--- src/rtl/fifo_pkg.sv ---
// Shared helpers for the synchronous FIFO: pointer sizing, parameter checks
// and the type used for occupancy thresholds.
package fifo_pkg;

    // Pointer carries one extra wrap bit above the RAM address.
    function automatic int ptr_width(input int depth);
        return $clog2(depth) + 1;
    endfunction

    function automatic bit is_pow2(input int n);
        return (n > 0) && ((n & (n - 1)) == 0);
    endfunction

    typedef int unsigned occ_lvl_t;

endpackage

--- src/rtl/ram_partial_dp_scd.sv ---
// Single-clock RAM with one write port and one combinational read port.
// Read data is zero while re is low; a same-address write is forwarded.
module ram_partial_dp_scd
    import fifo_pkg::*;
#(
    parameter int DEPTH      = 16,
    parameter int DATA_WIDTH = 8
) (
    input  logic                     clk,
    input  logic                     we,
    input  logic [$clog2(DEPTH)-1:0] w_addr,
    input  logic [DATA_WIDTH-1:0]    w_data,
    input  logic                     re,
    input  logic [$clog2(DEPTH)-1:0] r_addr,
    output logic [DATA_WIDTH-1:0]    r_data
);

    logic [DATA_WIDTH-1:0] mem [DEPTH];

    always_ff @(posedge clk) begin
        if (we) begin
            mem[w_addr] <= w_data;
        end
    end

    always_comb begin
        r_data = '0;
        if (re) begin
            if (we && (w_addr == r_addr)) begin
                r_data = w_data;
            end else begin
                r_data = mem[r_addr];
            end
        end
    end

endmodule

--- src/rtl/fifo_sync_scd.sv ---
// Single-clock FWFT FIFO controller: valid/ready ingress, valid/ready egress,
// wrap-bit pointers plus a registered occupancy count and threshold flags.
module fifo_sync_scd
    import fifo_pkg::*;
#(
    parameter int       DEPTH      = 16,
    parameter int       DATA_WIDTH = 8,
    parameter occ_lvl_t AFULL_LVL  = DEPTH - 2,
    parameter occ_lvl_t AEMPTY_LVL = 2
) (
    input  logic                   clk,
    input  logic                   rst_n,
    input  logic                   flush,
    input  logic                   in_valid,
    output logic                   in_ready,
    input  logic [DATA_WIDTH-1:0]  in_data,
    output logic                   out_valid,
    input  logic                   out_ready,
    output logic [DATA_WIDTH-1:0]  out_data,
    output logic [$clog2(DEPTH):0] count,
    output logic                   full,
    output logic                   empty,
    output logic                   almost_full,
    output logic                   almost_empty
);

    localparam int AdrBits = $clog2(DEPTH);
    localparam int PtrW    = ptr_width(DEPTH);
    localparam logic [PtrW-1:0] AfullC  = PtrW'(AFULL_LVL);
    localparam logic [PtrW-1:0] AemptyC = PtrW'(AEMPTY_LVL);

    if (!is_pow2(DEPTH) || DEPTH < 2) begin : g_bad_depth
        $error("fifo_sync_scd: DEPTH must be a power of two and at least 2");
    end

    logic [PtrW-1:0] wr_ptr;
    logic [PtrW-1:0] rd_ptr;
    logic [PtrW-1:0] count_q;
    logic [PtrW-1:0] ptr_diff;
    logic            push;
    logic            pop;
    logic            ram_we;
    logic            ram_re;

    assign empty    = (wr_ptr == rd_ptr);
    assign full     = (wr_ptr[AdrBits-1:0] == rd_ptr[AdrBits-1:0]) &&
                      (wr_ptr[AdrBits] != rd_ptr[AdrBits]);
    assign ptr_diff = wr_ptr - rd_ptr;

    assign in_ready     = !full;
    assign out_valid    = !empty;
    assign push         = in_valid && in_ready;
    assign pop          = out_valid && out_ready;
    assign count        = count_q;
    assign almost_full  = (count_q >= AfullC);
    assign almost_empty = (count_q <= AemptyC);

    assign ram_we = push;
    assign ram_re = !empty;

    always_ff @(posedge clk) begin
        if (!rst_n || flush) begin
            wr_ptr  <= '0;
            rd_ptr  <= '0;
            count_q <= '0;
        end else begin
            if (push) begin
                wr_ptr <= wr_ptr + 1'b1;
            end
            if (pop) begin
                rd_ptr <= rd_ptr + 1'b1;
            end
            case ({push, pop})
                2'b10:   count_q <= count_q + 1'b1;
                2'b01:   count_q <= count_q - 1'b1;
                default: count_q <= count_q;
            endcase
        end
    end

    // The registered count is a convenience copy; it must track the pointers.
    a_count_matches_ptrs : assert property (
        @(posedge clk) disable iff (!rst_n) count_q == ptr_diff
    );

    ram_partial_dp_scd #(
        .DEPTH      (DEPTH),
        .DATA_WIDTH (DATA_WIDTH)
    ) u_ram (
        .clk    (clk),
        .we     (ram_we),
        .w_addr (wr_ptr[AdrBits-1:0]),
        .w_data (in_data),
        .re     (ram_re),
        .r_addr (rd_ptr[AdrBits-1:0]),
        .r_data (out_data)
    );

endmodule

--- config.mk ---
export PLATFORM = ihp-sg13g2
export DESIGN_NAME = fifo_sync_scd
export DESIGN_NICKNAME = d
export VERILOG_FILES = /design/src/rtl/fifo_pkg.sv /design/src/rtl/ram_partial_dp_scd.sv /design/src/rtl/fifo_sync_scd.sv
export SDC_FILE = /design/constraint.sdc
export NUM_CORES = 1
export LEC_CHECK = 0
export ABC_AREA = 1
export BUFFER_PORTS_ARGS = -buffer_cell sg13g2_buf_2
export CORE_UTILIZATION = 50
export DETAILED_ROUTE_END_ITERATION = 8
export GPL_ROUTABILITY_DRIVEN = 0
export PLACE_DENSITY = 0.69
export SLEW_MARGIN = 0
export SYNTH_ARGS = -nofsm -noshare
export SYNTH_HDL_FRONTEND = slang
export SYNTH_SLANG_ARGS = --single-unit
--- constraint.sdc ---
create_clock -name clk -period 2.38 [get_ports clk]
set_input_delay 0.119 -clock clk [delete_from_list [all_inputs] [get_ports clk]]
set_output_delay 0.119 -clock clk [all_outputs]
set_load 0.05 [all_outputs]
==> results.md, run 1 <==
- Final Hold Fails: 0
- Clk slew on worst S/H paths: around 0.02 ns
- Cell Rows: 42
- Register-to-Register Path Depth: 10
- Num CTS Buffers: 49
- Share of cells above drive strength 1: 0.1130
- Synth Area per Inst: between 15 and 20 sq um
- Via-per-instance ratio: 5.662
- First-pass GRT wire length: slightly below 40000 microns
- Commonest cells after routing, fill and taps aside: 194 x nand2_1, 149 x o21ai_1, 147 x dfrbpq_1, 147 x tiehi, 83 x buf_1
- Die Area: 38540 sq um
- Total GRT Usage: 0.08938
- Via count: slightly above 6000
- Hold path endpoint: count[4]$_SDFFE_PP0P_
- Max_cap viols: 0
- Starting Density: 0.5097
- Post-CTS Setup Bufs: 0
- Core area: around 26000 sq um
- Final clock skew: 0.006787 ns
- Routed Metal3 length: 11510 microns
- Htree depth: 5
- Max-fanout violation count: 1
- Tmin final: between 1.5 and 2 ns
- RSZ-0062 raised after global routing: false
- Finished Cell Area: ~16000 sq um
- Die Ht: 196.3 microns
- Synth top area cells: dfrbpq_1 55%, nand2_1 11%, o21ai_1 10%, a21oi_1 5.6%, a221oi_1 2.7%
- Bufs on Longest Clock Path: 3
- Maximum vdd ir drop: 4761 uV
- Antenna diodes: 0
- Worst Path Required: 2.26 ns
- Final WL: 24800 microns
- Root Buffer: buf_8
- Max-slew violations: 0
- Sum Neg Setup Slack: 0 ns
- First-pass DRT Iterations: 4
- Iteration-0 DRC Markers: 332
- CTS tree: done
- Sequential share of the synthesized area: 0.5534
- Share of the synthesized area in the top cell type: 0.5534
- PnR Total Power: 6.581 mW
- Largest net degree at the start of global routing: 17
- Status: complete, but fails checks
- Die Width: roughly 200 microns
- Crit path kind: flop to output port
- Final worst path period share: 0.8335
- Syn Std Cell Area: 13010 sq um
- Synth Register Bits: approximately 150
- Final hold slack: 0.02505 ns
- Leakage power: about 680 nW
- Worst Hold Class: input pin to flop
- Synthesis Warnings: 1
- Wire length on Metal4: 996 microns
- Least-Margin Pin Slew: 0.3206 ns
- Crit path DAT: 1.86 ns
- Vias in the first global route: approximately 6100
- DP Wirelength: 18700 microns
- Initial antenna violation count: 0
- PwrDens: 413.1 nW/um^2
- Min-delay src: flush
- FMAX: 504.1 MHz
- TritonCTS sink count: between 100 and 150
- Largest area contributor in the netlist: dfrbpq_1
- Reg2Reg Setup Slack: 0.76 ns
- # port buffers: 31
- Overflow after GRT: 0
- Layout area overhead: 22.41%
- Hold-critical path depth: 4
- Failing checks: fanout limit
- Crit Reg-Reg Endpoint: u_ram.mem[6][5]$_DFFE_PP_
- Later-pin clock latency in the skew report: 0.37 ns
- Crit. End Element: output port
- Area post-placement: roughly 14000 sq um
- Final net count: between 1000 and 1500
- Synth unique cells: 25
- Gate Count Post-Synth: between 800 and 900
- Final antenna-violating net count: 0
- Wire length on Metal2: 12290 microns
- WL/cell: 23.16 microns
- N_taps: 0
- RR Startpoint: wr_ptr[1]$_SDFFE_PP0P_
- Crit Path Max Fanout: 8
- Most common cell after layout, fill and taps aside: nand2_1
- Final core occ: 0.6240
- Setup violators final: 0
- CP Launch Type: flop
- Slew headroom: 0.8721
- I/O pins: 32
- Post-route DRC: 0
[cells by family (layout without fill, tap and decap cells)]
logic type	Yosys count	count (layout)	share of synthesized area
and+or+nand+nor	292	292	0.1811
AOI/OAI and AO/OA	254	254	0.1871
DFF	147	147	0.5534
xor gates and xnor gates	8	8	0.008924
buffers and inverters	100	223	0.06888
other	1	147	0.0005577
[cells in the mapped netlist]
cell / instances
a21oi_1: 81
a221oi_1: 24
and3_1: 1
buf_1: 33
buf_16: 1
buf_2: 3
buf_4: 12
buf_8: 7
dfrbpq_1: 147
inv_1: 41
inv_2: 3
nand2_1: 194
nand2_2: 28
nand3_1: 2
nand4_1: 2
nor2_1: 21
nor2_2: 5
nor2b_1: 7
nor2b_2: 2
nor3_1: 26
nor3_2: 3
nor4_1: 1
o21ai_1: 149
tiehi: 1
xnor2_1: 8
[layer usage]
metal | part of all wire | GRT usage | up-vias
Metal1 | - | - | 3203
Metal2 | 0.50 | 0.2149 | 2721
Metal3 | 0.46 | 0.1472 | 136
Metal4 | 0.040 | 0.002765 | 4
Metal5 | 0.00032 | 0 | -
[registers in the layout, indices dropped and copies added (netlist names), named ones only]
register   count
count          5
u_ram.mem    128
wr_ptr         5
rd_ptr         5
[how the worst max path moves through the flow]
| stage | from | end | depth (start not counted) |
|---|---|---|---|
| after floorplan | wr_ptr[1]$_SDFFE_PP0P_ | count[4]$_SDFFE_PP0P_ | 13 |
| after global placement | flop | out_data[2] | 8 |
| after detailed placement | flop | out_data[1] | 8 |
| after CTS | flop | out_data[1] | 8 |
| after global routing | flop | out_data[2] | 8 |
| final | flop | out_data[2] | 8 |
[power by group]
part | switching, mW | internal, mW
Sequential | 0.0327 | 3.45
Clock | 0.873 | 2.01
Combinational | 0.154 | 0.0658
[per-stage QoR]
stage | setup slack [ns] | std cells
6_report | 0.3962 | 1071
5_1_grt | 0.1736 | 1071
4_1_cts | 0.3794 | 1071
3_5_place_dp | 0.7731 | 1006
3_3_place_gp | 0.7507 | 1006
2_1_floorplan | 0.6110 | 948
[layout make-up]
type | count | area, sq um
Fill cell | 1334 | 9600
Clock inverter | 13 | 70.76
Timing Repair Buffer | 117 | 932.6
Multi-Input combinational cell | 554 | 4908
Inverter | 44 | 244.9
Clock buffer | 49 | 1504
Sequential cell | 147 | 7201
Tie cell | 147 | 1067
[worst max-delay path, stage by stage (launching register included)]
cell and delay (ns):
dfrbpq_1 0.22, inv_1 0.15, buf_1 0.20, buf_1 0.20
nand2_1 0.08, a221oi_1 0.17, nor3_1 0.10, nor3_1 0.18
buf_2 0.20
[repair_timing]
action / in CTS / in global routing
resized for setup: 0 / 0
hold buffers: 3 / 0
endpoints found under the hold margin: 7 / 0
No activity file was read; power rests on OpenSTA's default activity.
==> run 2, diff against run 1 <==
--- a/config.mk
+++ b/config.mk
@@ -10,7 +10,7 @@
 export CORE_UTILIZATION = 50
 export DETAILED_ROUTE_END_ITERATION = 8
 export GPL_ROUTABILITY_DRIVEN = 0
-export PLACE_DENSITY = 0.69
+export PLACE_DENSITY = 0.72
 export SLEW_MARGIN = 0
 export SYNTH_ARGS = -nofsm -noshare
 export SYNTH_HDL_FRONTEND = slang
==> constraint.sdc (replaced) <==
create_clock -name clk -period 1.71 [get_ports clk]
set_input_delay 0.0855 -clock clk [delete_from_list [all_inputs] [get_ports clk]]
set_output_delay 0.0855 -clock clk [all_outputs]
set_load 0.05 [all_outputs]
==> results.md, run 2 (synthesis results as in run 1) <==
- Status: complete, but fails checks
- Failing checks: fanout limit
- Final Hold Fails: 0
- Antenna diodes: 0
- Overflow after GRT: 0
- Wire length on Metal2: roughly 13000 microns
- Largest net degree at the start of global routing: 17
- DP Wirelength: 17610 microns
- Post-route DRC: 0
- CP Launch Type: flop
- Sw frac: 0.1616
- Routed Metal3 length: between 10000 and 15000 microns
- Clk slew on worst S/H paths: 0.03 ns
- Register-to-Register Path Depth: 8
- Cell Rows: 42
- Tmin final: 1.614 ns
- Die Width: 196.3 microns
- Initial antenna violation count: 0
- PnR Total Power: 9.187 mW
- Psw: 1.484 mW
- PwrDens: 565.3 nW/um^2
- Fillers: 1286
- Total GRT Usage: 0.08459
- Worst Hold Class: input pin to flop
- Sequential power share: 0.527
- I/O pins: 32
- Final worst path period share: 0.9441
- Least-Margin Pin Slew: 0.3012 ns
- Max_cap viols: 0
- Bufs on Longest Clock Path: 3
- Crit path kind: flop to output port
- Iteration-0 DRC Markers: 319
- Layout area overhead: 24.87%
- CTS tree: done
- Max-slew violations: 0
- First-pass DRT Iterations: 4
- Int Pwr: 7.702 mW
- FMAX: 619.4 MHz
- Multi-input gate area: 4951 sq um
- Starting Density: 0.5097
- Maximum vdd ir drop: 13230 uV
- Core area: 25530 sq um
- Worst Path Required: 1.62 ns
- Largest register by flop count: u_ram.mem
- Via count: 6036
- Comb pwr share: 0.036
- Crit path DAT: 1.53 ns
- Fin cells: 1083
- TritonCTS sink count: 147
- Leakage power: 678.2 nW
- Final antenna-violating net count: 0
- Max reg flops: between 100 and 150
- Commonest cells after routing, fill and taps aside: 194 x nand2_1, 149 x o21ai_1, 147 x tiehi
- Later-pin clock latency in the skew report: 0.37 ns
- Num CTS Buffers: 49
- Wire length on Metal4: about 860 microns
- Crit. End Element: output port
- Final net count: 1085
- Die Ht: 196.3 microns
- First-pass GRT wire length: between 30000 and 40000 microns
- Die Area: between 30000 and 40000 sq um
- Clk network pwr share: 0.437
- Via-per-instance ratio: ~5.6
- Slew headroom: 0.8799
- Final WL: 23920 microns
- WL/cell: around 22 microns
- Crit Path Max Fanout: 8
- Most common cell after layout, fill and taps aside: nand2_1
- Hold-critical path depth: 4
- Max-fanout violation count: 1
- Placed instance count: 1013
- RSZ-0062 raised after global routing: true
- Share of cells above drive strength 1: 0.1413
- # port buffers: 31
- N_taps: 0
- Flip-flop and latch area: 7207 sq um
- Root Buffer: buf_8
- Final clock skew: approximately 0.0087 ns
- Htree depth: 5
- Setup violators final: 0
- Vias in the first global route: slightly below 6000
[run 2: cell count changes in the layout (fill, tap and decap cells not counted), moves of 5 or more]
cell           previous run  this run
buf_1                    83        69
buf_2                    31        39
buf_4                     0        10
dlygate4sd3_1             3         8
nor3_1                   26        20
nor3_2                    3         9
[run 2: timing repair]
action	CTS	global route
endpoints found under the setup margin	7	8
pin swaps	1	9
setup buffers	0	0
hold buffers	8	0
endpoints found under the hold margin	14	0
resized for setup	15	28
[run 2: path summary, 6_finish.rpt]
path	end	slack [ns]	start
max	out_data[3]	0.1	flop
min	wr_ptr[0]$_SDFFE_PP0P_	0.03	in_valid
max reg2reg	u_ram.mem[10][5]$_DFFE_PP_	0.20	wr_ptr[1]$_SDFFE_PP0P_
min reg2reg	u_ram.mem[4][0]$_DFFE_PP_	0.28	u_ram.mem[4][0]$_DFFE_PP_
[run 2: worst max-delay path: stages (launching register included)]
cell      delay (ns)
dfrbpq_2        0.22
inv_2           0.08
buf_8           0.09
buf_2           0.11
nand2_1         0.06
a221oi_1        0.25
nor3_1          0.08
nor3_1          0.11
buf_4           0.16
[run 2: power groups by stage]
| stage | Combinational, mW | Sequential (mW) | Clock (mW) |
|---|---|---|---|
| after floorplan | 0.216 | 4.87 | 0 |
| after global placement | 0.294 | 4.88 | 0 |
| after detailed placement | 0.298 | 4.88 | 0 |
| after global routing | 0.367 | 4.85 | 4.22 |
| final | 0.329 | 4.84 | 4.02 |
| after CTS | 0.315 | 4.84 | 4.05 |
[run 2: layout make-up]
type / instances / share of cell area
sequential: 147 / 0.4435
multi-input combinational: 554 / 0.3047
clock buffer: 49 / 0.09256
timing repair buffer: 129 / 0.07392
tie: 147 / 0.06565
inverter: 44 / 0.01530
clock inverter: 13 / 0.004355
[run 2: through the flow]
| stage | area, sq um | setup TNS (ns) | setup slack [ns] | util | hold WS (ns) |
|---|---|---|---|---|---|
| 3_5_place_dp | 14380 | 0 | 0.2352 | 0.5633 | 0.2814 |
| 2_1_floorplan | 14080 | 0 | 0.1881 | - | 0.2669 |
| 4_1_cts | 16140 | -0.007577 | -0.005865 | 0.6322 | 0.01413 |
| 5_1_grt | 16250 | -0.01818 | -0.008808 | 0.6365 | 0.02692 |
| 6_report | 16250 | 0 | 0.09566 | 0.6365 | 0.02774 |
| 3_3_place_gp | 14380 | 0 | 0.2452 | 0.5633 | 0.2773 |
[run 2: routing by layer]
metal   vias up  track usage  share of wire
Metal5        -            0              0
Metal4        0     0.001037          0.036
Metal3      138       0.1345           0.44
Metal2     2672       0.2112           0.53
Metal1     3226            -              -
